**config.mk**
```make
export PLATFORM = asap7
export DESIGN_NAME = bram_sdp_arbiter
export DESIGN_NICKNAME = d
export VERILOG_FILES = /design/src/rtl/bram_sdp_arbiter.sv
export SDC_FILE = /design/constraint.sdc
export NUM_CORES = 1
export LEC_CHECK = 0
export BUFFER_PORTS_ARGS = -buffer_cell BUFx2_ASAP7_75t_R
export CAP_MARGIN = 5
export CORE_AREA = 1 1 11.1 11.3
export CORNER = BC
export DETAILED_ROUTE_END_ITERATION = 8
export DIE_AREA = 0 0 12.1 12.3
export MAX_ROUTING_LAYER = M5
export PLACE_DENSITY = 0.94
export SYNTH_ARGS = -nofsm -noshare
export SYNTH_HDL_FRONTEND = slang
export SYNTH_SLANG_ARGS = --single-unit
```
**constraint.sdc**
```tcl
# times in ps, capacitances in fF
create_clock -name clk -period 240 [get_ports clk]
set_input_delay 24 -clock clk [delete_from_list [all_inputs] [get_ports clk]]
set_output_delay 24 -clock clk [all_outputs]
set_load 1 [all_outputs]
```
**src/rtl/bram_sdp_arbiter.sv**
```systemverilog
// rtl/bram_sdp_arbiter.sv - two-master round-robin arbiter for a simple-dual-port block RAM
// Reads and writes arbitrate independently; same-cycle read/write to one address is forwarded.
module bram_sdp_arbiter #(
  parameter int RAM_WIDTH    = 32,
  parameter int ADDR_WIDTH   = 10,
  parameter int READ_LATENCY = 1
) (
  input  logic                  clk,
  input  logic                  rstn,
  input  logic                  m0_req_valid,
  input  logic                  m0_req_we,
  input  logic [ADDR_WIDTH-1:0] m0_req_addr,
  input  logic [RAM_WIDTH-1:0]  m0_req_wdata,
  output logic                  m0_req_ready,
  output logic                  m0_resp_valid,
  output logic [RAM_WIDTH-1:0]  m0_resp_rdata,
  input  logic                  m1_req_valid,
  input  logic                  m1_req_we,
  input  logic [ADDR_WIDTH-1:0] m1_req_addr,
  input  logic [RAM_WIDTH-1:0]  m1_req_wdata,
  output logic                  m1_req_ready,
  output logic                  m1_resp_valid,
  output logic [RAM_WIDTH-1:0]  m1_resp_rdata,
  output logic [ADDR_WIDTH-1:0] bram_addr_w,
  output logic [RAM_WIDTH-1:0]  bram_din_w,
  output logic                  bram_we_w,
  output logic [ADDR_WIDTH-1:0] bram_addr_r,
  output logic                  bram_en_r,
  output logic                  bram_reg_ce_r,
  output logic                  bram_rst_r,
  input  logic [RAM_WIDTH-1:0]  bram_dout_r
);

  localparam int LAST = READ_LATENCY - 1;

  logic rd_c0, rd_c1, wr_c0, wr_c1;
  logic rd_g0, rd_g1, wr_g0, wr_g1;
  logic rd_sel1, wr_sel1;
  logic byp;
  logic rd_prio_q, rd_prio_d;
  logic wr_prio_q, wr_prio_d;
  logic [READ_LATENCY-1:0]                pv_q, pv_d;
  logic [READ_LATENCY-1:0]                pid_q, pid_d;
  logic [READ_LATENCY-1:0]                pb_q, pb_d;
  logic [READ_LATENCY-1:0][RAM_WIDTH-1:0] pd_q, pd_d;
  logic [RAM_WIDTH-1:0]                   rdata;
  logic                                   resp_v;

  // prio bit = 1 means master 1 wins contention
  always_comb begin
    rd_c0 = rstn & m0_req_valid & ~m0_req_we;
    rd_c1 = rstn & m1_req_valid & ~m1_req_we;
    wr_c0 = rstn & m0_req_valid & m0_req_we;
    wr_c1 = rstn & m1_req_valid & m1_req_we;
    rd_g0 = rd_c0 & (~rd_c1 | ~rd_prio_q);
    rd_g1 = rd_c1 & (~rd_c0 | rd_prio_q);
    wr_g0 = wr_c0 & (~wr_c1 | ~wr_prio_q);
    wr_g1 = wr_c1 & (~wr_c0 | wr_prio_q);
    rd_sel1 = rd_g1 | (~rd_g0 & rd_prio_q);
    wr_sel1 = wr_g1 | (~wr_g0 & wr_prio_q);

    m0_req_ready = rd_g0 | wr_g0;
    m1_req_ready = rd_g1 | wr_g1;
    bram_we_w    = wr_g0 | wr_g1;
    bram_addr_w  = wr_sel1 ? m1_req_addr : m0_req_addr;
    bram_din_w   = wr_sel1 ? m1_req_wdata : m0_req_wdata;
    bram_en_r    = rd_g0 | rd_g1;
    bram_addr_r  = rd_sel1 ? m1_req_addr : m0_req_addr;
    byp          = bram_we_w & bram_en_r & (bram_addr_w == bram_addr_r);

    rd_prio_d = rd_prio_q;
    if (rd_g0)      rd_prio_d = 1'b1;
    else if (rd_g1) rd_prio_d = 1'b0;
    wr_prio_d = wr_prio_q;
    if (wr_g0)      wr_prio_d = 1'b1;
    else if (wr_g1) wr_prio_d = 1'b0;
  end

  always_comb begin
    pv_d  = pv_q;
    pid_d = pid_q;
    pb_d  = pb_q;
    pd_d  = pd_q;
    pv_d[0]  = bram_en_r;
    pid_d[0] = rd_g1;
    pb_d[0]  = byp;
    pd_d[0]  = bram_din_w;
    for (int i = 1; i < READ_LATENCY; i++) begin
      pv_d[i]  = pv_q[i-1];
      pid_d[i] = pid_q[i-1];
      pb_d[i]  = pb_q[i-1];
      pd_d[i]  = pd_q[i-1];
    end
  end

  always_ff @(posedge clk) begin
    if (!rstn) begin
      rd_prio_q <= 1'b0;
      wr_prio_q <= 1'b0;
      pv_q      <= '0;
      pid_q     <= '0;
      pb_q      <= '0;
      pd_q      <= '0;
    end else begin
      rd_prio_q <= rd_prio_d;
      wr_prio_q <= wr_prio_d;
      pv_q      <= pv_d;
      pid_q     <= pid_d;
      pb_q      <= pb_d;
      pd_q      <= pd_d;
    end
  end

  // gating with rstn drops in-flight reads during the reset cycle itself
  always_comb begin
    rdata         = pb_q[LAST] ? pd_q[LAST] : bram_dout_r;
    resp_v        = pv_q[LAST] & rstn;
    m0_resp_valid = resp_v & ~pid_q[LAST];
    m1_resp_valid = resp_v & pid_q[LAST];
    m0_resp_rdata = m0_resp_valid ? rdata : '0;
    m1_resp_rdata = m1_resp_valid ? rdata : '0;
    bram_reg_ce_r = (READ_LATENCY == 2) ? (pv_q[0] & rstn) : 1'b0;
    bram_rst_r    = ~rstn;
  end

endmodule

```
**asap7_excerpts/config.mk**
```make
# Some lines of asap7/config.mk
# The design's config.mk overrides what is set with ?=.
export DONT_USE_CELLS          = *x1p*_ASAP7* *xp*_ASAP7*
export DONT_USE_CELLS          += SDF* ICG*
export IO_PLACER_H             ?= M4
export IO_PLACER_V             ?= M5
export PLACE_DENSITY ?= 0.60
export MIN_ROUTING_LAYER       ?= M2
export MIN_CLK_ROUTING_LAYER   ?= M4
export MAX_ROUTING_LAYER       ?= M7
```
**asap7_excerpts/tech.lef**
```lef
# Some lines of asap7/lef/asap7_tech_1x_201209.lef
LAYER M2
  TYPE ROUTING ;
  DIRECTION HORIZONTAL ;
  WIDTH 0.018 ;
  PITCH 0.045 0.036 ;
END M2
LAYER M3
  TYPE ROUTING ;
  DIRECTION VERTICAL ;
  PITCH 0.036 ;
  WIDTH 0.018 ;
END M3
LAYER M4
  TYPE ROUTING ;
  DIRECTION HORIZONTAL ;
  PITCH 0.048 ;
  WIDTH 0.024 ;
END M4
LAYER M5
  TYPE ROUTING ;
  DIRECTION VERTICAL ;
  PITCH 0.048 ;
  WIDTH 0.024 ;
END M5
LAYER M6
  TYPE ROUTING ;
  DIRECTION HORIZONTAL ;
  PITCH 0.064 ;
  WIDTH 0.032 ;
END M6
LAYER M7
  TYPE ROUTING ;
  DIRECTION VERTICAL ;
  PITCH 0.064 ;
  WIDTH 0.032 ;
  TYPE ROUTING ;
  DIRECTION VERTICAL ;
END M7
# Some lines of asap7/lef/asap7sc7p5t_28_R_1x_220121a.lef
SITE asap7sc7p5t
  CLASS CORE ;
  SIZE 0.054 BY 0.270 ;
END asap7sc7p5t
```
**asap7_excerpts/setRC.tcl**
```tcl
# Some lines of asap7/setRC.tcl
# kohm/um and fF/um, for estimates until the routed wires are extracted.
set_layer_rc -layer M2 -resistance 4.62311E-02 -capacitance 1.84542E-01
set_layer_rc -layer M3 -resistance 3.63251E-02 -capacitance 1.53955E-01
set_layer_rc -layer M4 -resistance 2.03083E-02 -capacitance 1.89434E-01
set_layer_rc -layer M5 -resistance 1.93005E-02 -capacitance 1.71593E-01
set_layer_rc -layer M6 -resistance 1.18619E-02 -capacitance 1.76146E-01
set_layer_rc -layer M7 -resistance 1.25311E-02 -capacitance 1.47030E-01
set_wire_rc -signal -resistance 3.23151E-02 -capacitance 1.73323E-01
set_wire_rc -clock -resistance 5.13971E-02 -capacitance 1.44549E-01
```
**asap7_excerpts/cells.lib**
```liberty
/* Parts of the Liberty data used for synthesis and timing (excerpt, values as in the source).
   Cells: for some kinds of gate, the type with the most instances after synthesis of the first run.
   Some cells of the worst setup path after layout of the first run are included. Some of that
   path's arcs have their delay table, in full. All files have the units and conditions of the
   first. Other cells, attributes and tables are omitted. */
/* asap7/lib/NLDM/asap7sc7p5t_AO_RVT_FF_nldm_211120.lib.gz */
library (asap7sc7p5t_AO_RVT_FF_nldm_211120) {
  delay_model : table_lookup;
  capacitive_load_unit (1,ff);
  leakage_power_unit : "1pW";
  time_unit : "1ps";
  voltage_unit : "1V";
  nom_temperature : 0;
  nom_voltage : 0.77;
  operating_conditions (PVT_0P77V_0C) {
    process : 1;
    temperature : 0;
    voltage : 0.77;
  }
  cell (AO21x1_ASAP7_75t_R) {
    area : 0.08748;
    leakage_power () {
      value : 82.0151;
    }
    pin (Y) {
      direction : output;
      function : "(A1 * A2) + (B)";
    }
    pin (A1) {
      direction : input;
      capacitance : 0.620008;
    }
    pin (A2) {
      direction : input;
      capacitance : 0.634173;
    }
    pin (B) {
      direction : input;
      capacitance : 0.634463;
    }
  }
}
/* asap7/lib/NLDM/asap7sc7p5t_INVBUF_RVT_FF_nldm_220122.lib.gz */
library (asap7sc7p5t_INVBUF_RVT_FF_nldm_211120) {
  lu_table_template (delay_template_7x7_x1) {
    variable_1 : input_net_transition;
    variable_2 : total_output_net_capacitance;
  }
  cell (BUFx2_ASAP7_75t_R) {
    area : 0.0729;
    leakage_power () {
      value : 86.9786;
    }
    pin (Y) {
      direction : output;
      function : "A";
    }
    pin (A) {
      direction : input;
      capacitance : 0.577042;
    }
  }
  cell (INVx1_ASAP7_75t_R) {
    area : 0.04374;
    pin (Y) {
      direction : output;
      function : "!A";
      timing () {
        related_pin : "A";
        timing_sense : negative_unate;
        timing_type : combinational;
        cell_fall (delay_template_7x7_x1) {
          index_1 ("5, 10, 20, 40, 80, 160, 320");
          index_2 ("0.72, 1.44, 2.88, 5.76, 11.52, 23.04, 46.08");
          values ( \
            "4.69356, 6.37879, 9.72935, 16.3992, 29.7051, 56.2699, 109.458", \
            "5.91043, 7.93671, 11.3697, 17.9746, 31.2557, 57.8164, 110.967", \
            "7.4414, 10.1602, 14.3589, 21.2492, 34.4354, 61.0358, 114.182", \
            "9.35102, 13.0167, 18.6943, 27.2499, 40.9069, 67.4718, 120.526", \
            "11.6061, 16.525, 24.021, 35.6269, 53.035, 80.1167, 133.667", \
            "14.0438, 20.6049, 30.6629, 45.8437, 69.4384, 104.651, 159.314", \
            "15.9662, 24.7547, 38.2493, 58.9832, 90.5531, 137.12, 207.424" \
          );
        }
      }
    }
    pin (A) {
      direction : input;
      capacitance : 0.683716;
    }
  }
}
/* asap7/lib/NLDM/asap7sc7p5t_SIMPLE_RVT_FF_nldm_211120.lib.gz */
library (asap7sc7p5t_SIMPLE_RVT_FF_nldm_250407) {
  cell (AND2x2_ASAP7_75t_R) {
    area : 0.08748;
    cell_leakage_power : 91.3895;
    leakage_power () {
      value : 91.3895;
    }
    pin (Y) {
      direction : output;
      function : "(A * B)";
    }
    pin (A) {
      direction : input;
      capacitance : 0.565527;
    }
    pin (B) {
      direction : input;
      capacitance : 0.577011;
    }
  }
  cell (NOR2x1_ASAP7_75t_R) {
    area : 0.08748;
    cell_leakage_power : 45.8729;
    leakage_power () {
      value : 45.8729;
    }
    pin (Y) {
      direction : output;
      function : "(!A * !B)";
    }
    pin (A) {
      direction : input;
      capacitance : 1.08944;
    }
    pin (B) {
      direction : input;
      capacitance : 1.10419;
    }
  }
}
/* asap7/lib/NLDM/asap7sc7p5t_SEQ_RVT_FF_nldm_220123.lib */
library (asap7sc7p5t_SEQ_RVT_FF_nldm_220123) {
  lu_table_template (delay_template_7x7) {
    variable_1 : input_net_transition;
    variable_2 : total_output_net_capacitance;
  }
  cell (DFFHQNx1_ASAP7_75t_R) {
    area : 0.2916;
    leakage_power () {
      value : 150.698;
    }
    pin (QN) {
      direction : output;
      function : "IQN";
      timing () {
        related_pin : "CLK";
        timing_sense : non_unate;
        timing_type : rising_edge;
        cell_rise (delay_template_7x7) {
          index_1 ("5, 10, 20, 40, 80, 160, 320");
          index_2 ("0.72, 1.44, 2.88, 5.76, 11.52, 23.04, 46.08");
          values ( \
            "33.7549, 37.0862, 42.5329, 51.6495, 67.6078, 98.0141, 158.312", \
            "35.3278, 38.6193, 44.0722, 53.2093, 69.1807, 99.5755, 159.863", \
            "37.8917, 41.225, 46.6707, 55.7888, 71.7458, 102.15, 162.447", \
            "41.5975, 44.9369, 50.3807, 59.4977, 75.4545, 105.863, 166.15", \
            "46.4214, 49.7606, 55.2055, 64.3239, 80.2705, 110.691, 170.977", \
            "52.6827, 56.0193, 61.4665, 70.5944, 86.5556, 116.977, 177.287", \
            "60.1412, 63.481, 68.9239, 78.0464, 94.0076, 124.42, 184.711" \
          );
        }
      }
    }
    pin (CLK) {
      direction : input;
      capacitance : 0.52201;
    }
    pin (D) {
      direction : input;
      capacitance : 0.62135;
    }
    ff (IQN,IQNN) {
      clocked_on : "CLK";
      next_state : "!D";
    }
  }
}
```
Word level (Yosys, flattened, before mapping):

Index checks and enable logic that the tools add are counted.

* register bits after elaboration: 37
* bits of input ports: 122
* output and inout port bits: 124
* logic and storage cells: 58

* eq/ne operators: 1
* multiplexer cells: 10
* bitwise operators: 39
* reductions and logical operators: 2

Operators with widths (count)
* 2-to-1 mux 32 bit: 4
* 2-to-1 mux 10 bit: 2
* bitwise AND 1 bit: 17
* NOT 1 bit: 12
* equality test 10 bit: 1
* OR 1 bit: 10
* 2-to-1 mux 1 bit: 4
* nonzero test 2 bit: 2

Longest topological paths before layout:

Gate-level depths: netlist of the first run.

* depth in word-level cells: 11
* mapped depth: 9
* depth with buffers taken out: 7

Least setup slack after synthesis of the first run:

No wires, ideal clock.

* path kind: register to register
* from: register rd_prio_q
* to: register pb_q
* data arrival time: 204.0 ps
* required time: 224.8 ps
* path slack: 20.9 ps
* stages on the path, launching flop included: 8
* clock period less this slack: 219.1 ps
* cell sequence: DFFHQNx1 INVx1 AO221x1 OA211x2 AO21x2 XNOR2x1 AND5x1 OA211x2

* word-level cells in the longest chain between the ends: 9
* elaborated cells on any way between the ends: 13
* classes of those cells: eq/ne (1); mux (1); bitwise (11)

Ends and longest elaborated chain
* start: declaration: RTL line 40 `logic rd_prio_q, rd_prio_d;`
* start signal: assignment: RTL line 105 `rd_prio_q <= rd_prio_d;`
* NOT 1 bit: RTL line 55 `rd_g0 = rd_c0 & (~rd_c1 | ~rd_prio_q);`
* OR 1 bit: RTL line 55
* bitwise AND 1 bit: RTL line 55
* NOT 1 bit: RTL line 59 `rd_sel1 = rd_g1 | (~rd_g0 & rd_prio_q);`
* bitwise AND 1 bit: RTL line 59
* OR 1 bit *: RTL line 59
* 2-to-1 mux 10 bit *: RTL line 68 `bram_addr_r = rd_sel1 ? m1_req_addr : m0_req_addr;`
* net bram_addr_r[1]: RTL line 27 `output logic [ADDR_WIDTH-1:0] bram_addr_r,`
* equality test 10 bit *: RTL line 69 `byp = bram_we_w & bram_en_r & (bram_addr_w == bram_addr_r);`
* bitwise AND 1 bit *: RTL line 69
* end signal: assignment: RTL line 109 `pb_q <= pb_d;`
* end: declaration: RTL line 44 `logic [READ_LATENCY-1:0] pb_q, pb_d;`

The timed path passes the listed nets; every way through them passes the cells marked *.
A chain may end at the register's enable or synchronous reset.

Worst setup path in the final report of the first run:

* from: register rd_prio_q
* to: output bram_addr_r[2]

* word-level cells in the longest chain between the ends: 7
* elaborated cells on any way between the ends: 9
* classes of those cells: mux (1); bitwise (8)

Ends and longest elaborated chain (RTL line)
* NOT 1 bit: 55
* OR 1 bit: 55
* bitwise AND 1 bit: 55
* NOT 1 bit: 59
* bitwise AND 1 bit: 59
* OR 1 bit *: 59
* 2-to-1 mux 10 bit *: 68
* end: declaration: 27

Every way passes the cells marked *; elsewhere a longest branch is shown, timed or not.

Cells and area after synthesis of the first run, for the excerpt's cell types:

Instances and area
* AND2x2: count 145, area of all instances 12.685 um^2
* AO21x1: count 82, area of all instances 7.173 um^2
* DFFHQNx1: count 37, area of all instances 10.789 um^2
* NOR2x1: count 34, area of all instances 2.974 um^2
* BUFx2: count 24, area of all instances 1.750 um^2
* INVx1: count 15, area of all instances 0.656 um^2
* other types (25): count 67, area of all instances 7.625 um^2
* all cells: count 404, area of all instances 43.653 um^2

Slew, load and delay along the final worst setup path of the first run:

Extracted parasitics: loads include the wires, and delays are computed at the effective capacitance, not at the whole load.

* path kind: register to output
* clock arrival at the launching flip-flop: 37.2 ps

Arcs
* DFFHQNx1: pins CLK -> QN, edge in and out rise -> rise, input wire delay 0.0 ps, input slew 23.6 ps, load capacitance 3.98 fF, cell delay 50.5 ps, arrival at the output 87.8 ps
* INVx1: pins A -> Y, edge in and out rise -> fall, input wire delay 0.7 ps, input slew 33.2 ps, load capacitance 1.41 fF, cell delay 11.9 ps, arrival at the output 100.3 ps
* AO221x2: pins B1 -> Y, edge in and out fall -> fall, input wire delay 0.1 ps, input slew 14.6 ps, load capacitance 3.69 fF, cell delay 30.1 ps, arrival at the output 130.5 ps
* BUFx3: pins A -> Y, edge in and out fall -> fall, input wire delay 0.5 ps, input slew 16.8 ps, load capacitance 1.38 fF, cell delay 15.8 ps, arrival at the output 146.8 ps
* OA211x2: pins B -> Y, edge in and out fall -> fall, input wire delay 0.2 ps, input slew 6.0 ps, load capacitance 0.79 fF, cell delay 24.6 ps, arrival at the output 171.6 ps
* AO21x2: pins B -> Y, edge in and out fall -> fall, input wire delay 0.1 ps, input slew 9.4 ps, load capacitance 2.71 fF, cell delay 21.3 ps, arrival at the output 192.9 ps
* BUFx2: pins A -> Y, edge in and out fall -> fall, input wire delay 0.3 ps, input slew 11.5 ps, load capacitance 1.25 fF, cell delay 15.2 ps, arrival at the output 208.3 ps

* data arrival time: 208.4 ps
* required time: 216.0 ps
* path slack: 7.6 ps

==> results of run 1 <==
-- cell type report --
| class | instances | area [um^2] | share of cell area |
|---|---|---|---|
| Clock buffer | 8 | 0.9040 | 0.01420 |
| Inverter | 16 | 0.7290 | 0.01145 |
| Multi-Input combinational cell | 321 | 29.80 | 0.4681 |
| Sequential cell | 37 | 10.80 | 0.1697 |
| Tap cell | 74 | 2.158 | 0.03389 |
| Tie cell | 1 | 0.04374 | 0.0006870 |
| Timing Repair Buffer | 259 | 19.23 | 0.3020 |
-- critical path, delay by kind of cell (launching register included) --
| kind | cells | cell delay, ps |
|---|---|---|
| buf+inv | 3 | 43 |
| flops | 1 | 51 |
| compound gates | 3 | 76 |
-- power by group --
group,total [W],internal [W],switching [W]
sequential,0.000260,0.000251,0.00000843
combinational,0.000299,0.000178,0.000122
clock,0.000164,0.0000895,0.0000749
total,0.000723,0.000518,0.000205
-- metal layers --
layer / routed length, um / global-route usage / vias to the layer above
M7: 0 / - / -
M3: 562 / 0.1964 / 369
M4: 142 / 0.03563 / 141
M2: 462 / 0.2141 / 2059
M1: - / - / 1792
M6: 0 / - / 0
M5: 154 / 0.06736 / 0
-- cells in the final DEF (no fill, tap or decap), types with 2 or more instances in the layout --
| master | Yosys | layout |
|---|---|---|
| AOI21x1 | 3 | 3 |
| OR3x1 | 4 | 4 |
| XNOR2x2 | 4 | 4 |
| AO32x1 | 2 | 2 |
| BUFx12 | 0 | 2 |
| AO21x2 | 8 | 8 |
| AND3x1 | 6 | 6 |
| OA211x2 | 8 | 8 |
| AO21x1 | 82 | 82 |
| OAI21x1 | 2 | 2 |
| NOR2x1 | 34 | 34 |
| INVx1 | 15 | 15 |
| AND2x2 | 145 | 145 |
| BUFx2 | 24 | 249 |
| OA21x2 | 6 | 6 |
| BUFx6f | 2 | 2 |
| XNOR2x1 | 3 | 3 |
| BUFx3 | 3 | 14 |
| AND4x1 | 2 | 2 |
| DFFHQNx1 | 37 | 36 |
| NAND2x1 | 2 | 2 |
-- how the worst max path moves through the flow --
stage,start,endpoint,slack [ps],depth (start not counted)
finish,rd_prio_q$_SDFFE_PN0P_,bram_addr_r[2],8,6
global route,rd_prio_q$_SDFFE_PN0P_,bram_addr_r[4],-1,7
CTS,rd_prio_q$_SDFFE_PN0P_,bram_addr_r[4],4,7
detailed placement,m0_req_we,pb_q$_SDFF_PN0_,19,8
global placement,m0_req_we,pb_q$_SDFF_PN0_,24,8
floorplan,rd_prio_q$_SDFFE_PN0P_,pb_q$_SDFF_PN0_,21,7
-- sequential cells by signal, indices dropped and copies added (netlist names) --
register   flops
rd_prio_q      1
wr_prio_q      1
pd_q          32
pid_q          1
pb_q           1
pv_q           1
-- per-stage QoR --
stage                     setup WS [ps]  power (W)  hold slack [ps]    util
after floorplan                   20.85  0.0004493            30.02       -
after CTS                         3.666  0.0007212            7.537  0.6311
after global placement            24.45  0.0005582            50.42  0.6203
after detailed placement          19.09  0.0005628            50.65  0.6203
final                             7.586  0.0007232            9.370  0.6346
after global routing             -1.035  0.0007460            6.970  0.6346
-- logic make-up after synthesis --
family | Yosys count | synth area share
simple gates | 197 | 0.3978
compound gates | 116 | 0.2542
buf+inv | 45 | 0.06947
flops | 37 | 0.2472
xor+xnor | 8 | 0.03039
other cells | 1 | 0.001002
-- timing repair --
| item | CTS | global route |
|---|---|---|
| pin swaps | 0 | 1 |
| hold buffers | 0 | 0 |
| setup buffers | 2 | 3 |
| gates resized for setup | 0 | 4 |
| endpoints found under the setup margin | 25 | 31 |
| hold endpoints to repair | 0 | 0 |
==> results.toml, run 1 <==
[sta]
fin_crit_sh = 0.9684
slew_viol_final = 0
max_freq_mhz = 4303
tightest_slew_ps = 85.26
min_period_ps = 232.4
tns_ps = 0
finalHoldViolations = 0
clock_skew_ps = 2.682
maxSlewHeadroom = 0.7336
finalSetupViolations = 0

[synth]
ys_top_cells_by_area = "AND2x2, DFFHQNx1, AO21x1"
syn_avg_cell_area_um2 = 0.1081
synth_top_flop_cell = "DFFHQNx1"
async_reset_ff_frac = 0
ys_types = 31
ys_ff_latch = 37
syn_nets = 526
synth_top_area_frac = 0.2906
synth_top_area_cell = "AND2x2"
yosysMostFrequentCell = "AND2x2"
ys_warn_count = 1
syn_inst = 404
synth_area_um2 = 43.65
ys_top_cells_by_count = "AND2x2, AO21x1, DFFHQNx1"
synth-seq-area-share = 0.2472

[route]
via_per_inst = 6.091
routed_wirelength_mm = 1.322
drtIter0Drc = 40
drc = 0
ant_nets = 0
vias = 4361
wl_per_cell_um = 1.846
first_pass_iters = 3

[floorplan]
row_count = 37
die-width_um = 12.10
initial_core_util = 0.4351
core_area_um2 = 100.3
die_h_um = 12.30
ios = 246
die_area_um2 = 148.8

[layout]
area_growth_pct = 45.86
nNetsFinal = 763
fin_cells = 716
design_area_um2 = 63.67
diodes = 0
drive_above_1_share = 0.6931
n_fill_cell = 538

[critical_path]
worstPathRequired_ps = 216
max_stage_delay_ps = 51
critical-path-slowest-cell = "DFFHQNx1"
critPathKind = "flop to output port"
worst_r2r_startpoint = "rd_prio_q$_SDFFE_PN0P_"
ff2ff_path_depth = 8
arrival_ps = 208
startpoint_type = "flop"
reg2reg_to = "pb_q$_SDFF_PN0_"
reg2reg_slack_ps = 18
worstSetupEndpointType = "output port"
cp_max_fo = 4
crit_chain = "INVx1 -> AO221x2 -> BUFx3 -> OA211x2 -> AO21x2 -> BUFx2"

[clocking]
path_clk_slew_ps = 24
cts_sinks = 37
cts.root.buffer_cell = "BUFx2"
cts_htree_levels = 2
cts_tree = "done"
clkLatencyLatePin_ps = 37
clk_path_buf_depth = 2
cts_made_buffers = 5

[worst_hold_path]
whs_path_depth = 2
hp-start = "m1_req_valid"
holdPathEnd = "pv_q$_SDFF_PN0_"
hold_path_class = "primary input to flop"

[placed_design]
portBuffers = 244
hpwl_mm = 1.174
place_inst = 703
placed_cell_area_um2 = 62.24
gp_congestion = 0.6762

[grt]
grtUsageTotal = 0.1356
grt_pass1_wl_mm = 2.047
grt_pass1_vias = 4359
grt.overflow.total = 0
grt_max_degree = 65

[power]
leakagePower_nw = 43.03
power_density_nw_per_um2 = 11360
max-vdd-ir-drop_v = 0.004080

[run]
max-cap-violations = 0

[status]
status = "finished, final reports clean"
Note: power is estimated with default switching activity, not from simulation.
==> run 2: changes to the inputs <==
--- a/config.mk
+++ b/config.mk
@@ -7,10 +7,13 @@
 export LEC_CHECK = 0
 export BUFFER_PORTS_ARGS = -buffer_cell BUFx2_ASAP7_75t_R
 export CAP_MARGIN = 5
-export CORE_AREA = 1 1 11.1 11.3
+export CELL_PAD_IN_SITES_DETAIL_PLACEMENT = 1
+export CELL_PAD_IN_SITES_GLOBAL_PLACEMENT = 1
+export CORE_AREA = 1 1 13.2 13.4
 export CORNER = BC
+export CTS_CLUSTER_SIZE = 24
 export DETAILED_ROUTE_END_ITERATION = 8
-export DIE_AREA = 0 0 12.1 12.3
+export DIE_AREA = 0 0 14.2 14.4
 export MAX_ROUTING_LAYER = M5
 export PLACE_DENSITY = 0.94
 export SYNTH_ARGS = -nofsm -noshare
==> run 2 against run 1 <==
Non-clock buffer count decreased by 2. Global-route usage decreased by 1.9 points. Cell area is 1.1% higher. Sequential power about the same. Combinational power is 1% higher. Power up 3.8%. Largest power group unchanged. Highest routed layer unchanged.
==> results.toml, run 2 (synthesized netlist as in run 1, its figures left out) <==
[power]
power_density_nw_per_um2 = 11670
p_total_w = 0.0007510
leakagePower_nw = 43.49
max-vdd-ir-drop_v = 0.003522

[sta]
slew_viol_final = 0
tns_ps = 0
clock_skew_ps = 1.427
finalSetupViolations = 0
min_period_ps = 233.7
fin_ws_ps = 6.293
rsz0062_at_grt = "yes"
max_freq_mhz = 4279
maxSlewHeadroom = 0.7328
fin_crit_sh = 0.9738
tightest_slew_ps = 85.51
finalHoldViolations = 0

[layout]
diodes = 0
layout_commonest_cell = "BUFx2"
area_growth_pct = 47.39
post-route-util = 0.4359
fin_cells = 730
mostFrequentLayoutCells = "BUFx2, AND2x2, AO21x1"
largest_reg_flops = 32
drive_above_1_share = 0.6922
nNetsFinal = 761
max_flop_register = "pd_q"

[route]
drtIter0Drc = 86
routedLengthm2_um = 521
routed_wirelength_mm = 1.540
vias = 4450
first_pass_iters = 2
via_per_inst = 6.096
dr_wl_m3_um = 699
dr_wl_m4_um = 153
wl_per_cell_um = 2.110
ant_nets = 0
drc = 0

[floorplan]
die_h_um = 14.40
initial_core_util = 0.2957
die-width_um = 14.20
die_area_um2 = 204.5
ios = 246
core_area_um2 = 147.6
row_count = 45

[grt]
grt.overflow.total = 0
grt_max_degree = 41
grtUsageTotal = 0.1167
grt_pass1_vias = 4599
grt_pass1_wl_mm = 2.357

[clocking]
cts.root.buffer_cell = "BUFx4"
cts_sinks = 37
cts_made_buffers = 5
cts_tree = "done"
clkLatencyLatePin_ps = 40
clk_path_buf_depth = 2
holdBufCountCts = 0
path_clk_slew_ps = 16
cts_htree_levels = 2

[worst_hold_path]
hold_path_class = "primary input to flop"

[placed_design]
post-place-ws_ps = 18.62
gp_congestion = 0.6085
hpwl_mm = 1.364
portBuffers = 244
place_inst = 720

[run]
max-cap-violations = 0

[critical_path]
critical-path-slowest-cell = "DFFHQNx1"
critPathBufInv = 3
crit_chain = "INVx1 -> AO221x2 -> OAI21x1 -> BUFx6f -> AND2x4 -> AO21x1 -> BUFx3"
worstSetupEndpointType = "output port"
critPathKind = "flop to output port"
startpoint_type = "flop"
arrival_ps = 210
worstPathRequired_ps = 216
cp_max_fo = 8
max_stage_delay_ps = 48
cp_top_family = "compound AO/OA/AOI/OAI gates"

[status]
status = "finished, final reports clean"
-- run 2: worst reg2reg max path: cells and delay by family, from the launching register on --
family,cells,stage delay [ps]
AOI/OAI and AO/OA,4,82
xor gates and xnor gates,1,16
buffers and inverters,2,33
DFF,1,49
and+or+nand+nor,1,30
-- run 2: path summary, 6_finish.rpt --
| check | start | end | slack (ps) | cells after the start |
|---|---|---|---|---|
| worst min register to register | rd_prio_q$_SDFFE_PN0P_ | pid_q$_SDFF_PN0_ | 64 | 2 |
| worst max-delay path | rd_prio_q$_SDFFE_PN0P_ | bram_addr_r[4] | 6 | 7 |
| worst max register to register | rd_prio_q$_SDFFE_PN0P_ | pb_q$_SDFF_PN0_ | 23 | 8 |
| worst min-delay path | m1_req_valid | pv_q$_SDFF_PN0_ | 8 | 2 |
-- run 2: cell type report --
class / count / area (um^2)
Fill cell: 1101 / 83.28
Multi-Input combinational cell: 321 / 29.98
Timing Repair Buffer: 257 / 19.11
Sequential cell: 37 / 10.80
Tap cell: 90 / 2.624
Clock buffer: 8 / 1.050
Inverter: 16 / 0.7290
Tie cell: 1 / 0.04374
-- run 2: metal layers --
layer	track usage	part of all wire	vias to the layer above
M1	-	-	1786
M2	0.1751	0.34	2171
M3	0.1793	0.45	324
M4	0.02948	0.099	169
M5	0.05547	0.11	0
M6	-	0	0
M7	-	0	-
-- run 2: timing repair --
action / 4_1_cts / 5_1_grt
pin swaps: 0 / 1
setup buffers: 2 / 0
endpoints found under the setup margin: 39 / 27
gates resized for setup: 1 / 10
-- run 2: where the power goes --
part / internal (W) / switching [W] / leakage [nW]
Combinational: 0.000178 / 0.000125 / 36.6
Clock: 0.000111 / 0.0000763 / 0.881
Sequential: 0.000252 / 0.00000833 / 5.98
-- run 2: stage by stage --
step           hold WS (ps)  cell area, um^2
3_5_place_dp          51.42            62.74
6_report              7.531            64.34
3_3_place_gp          50.61            62.74
5_1_grt               6.659            64.34
2_1_floorplan         30.02            43.65
4_1_cts               6.570            63.99
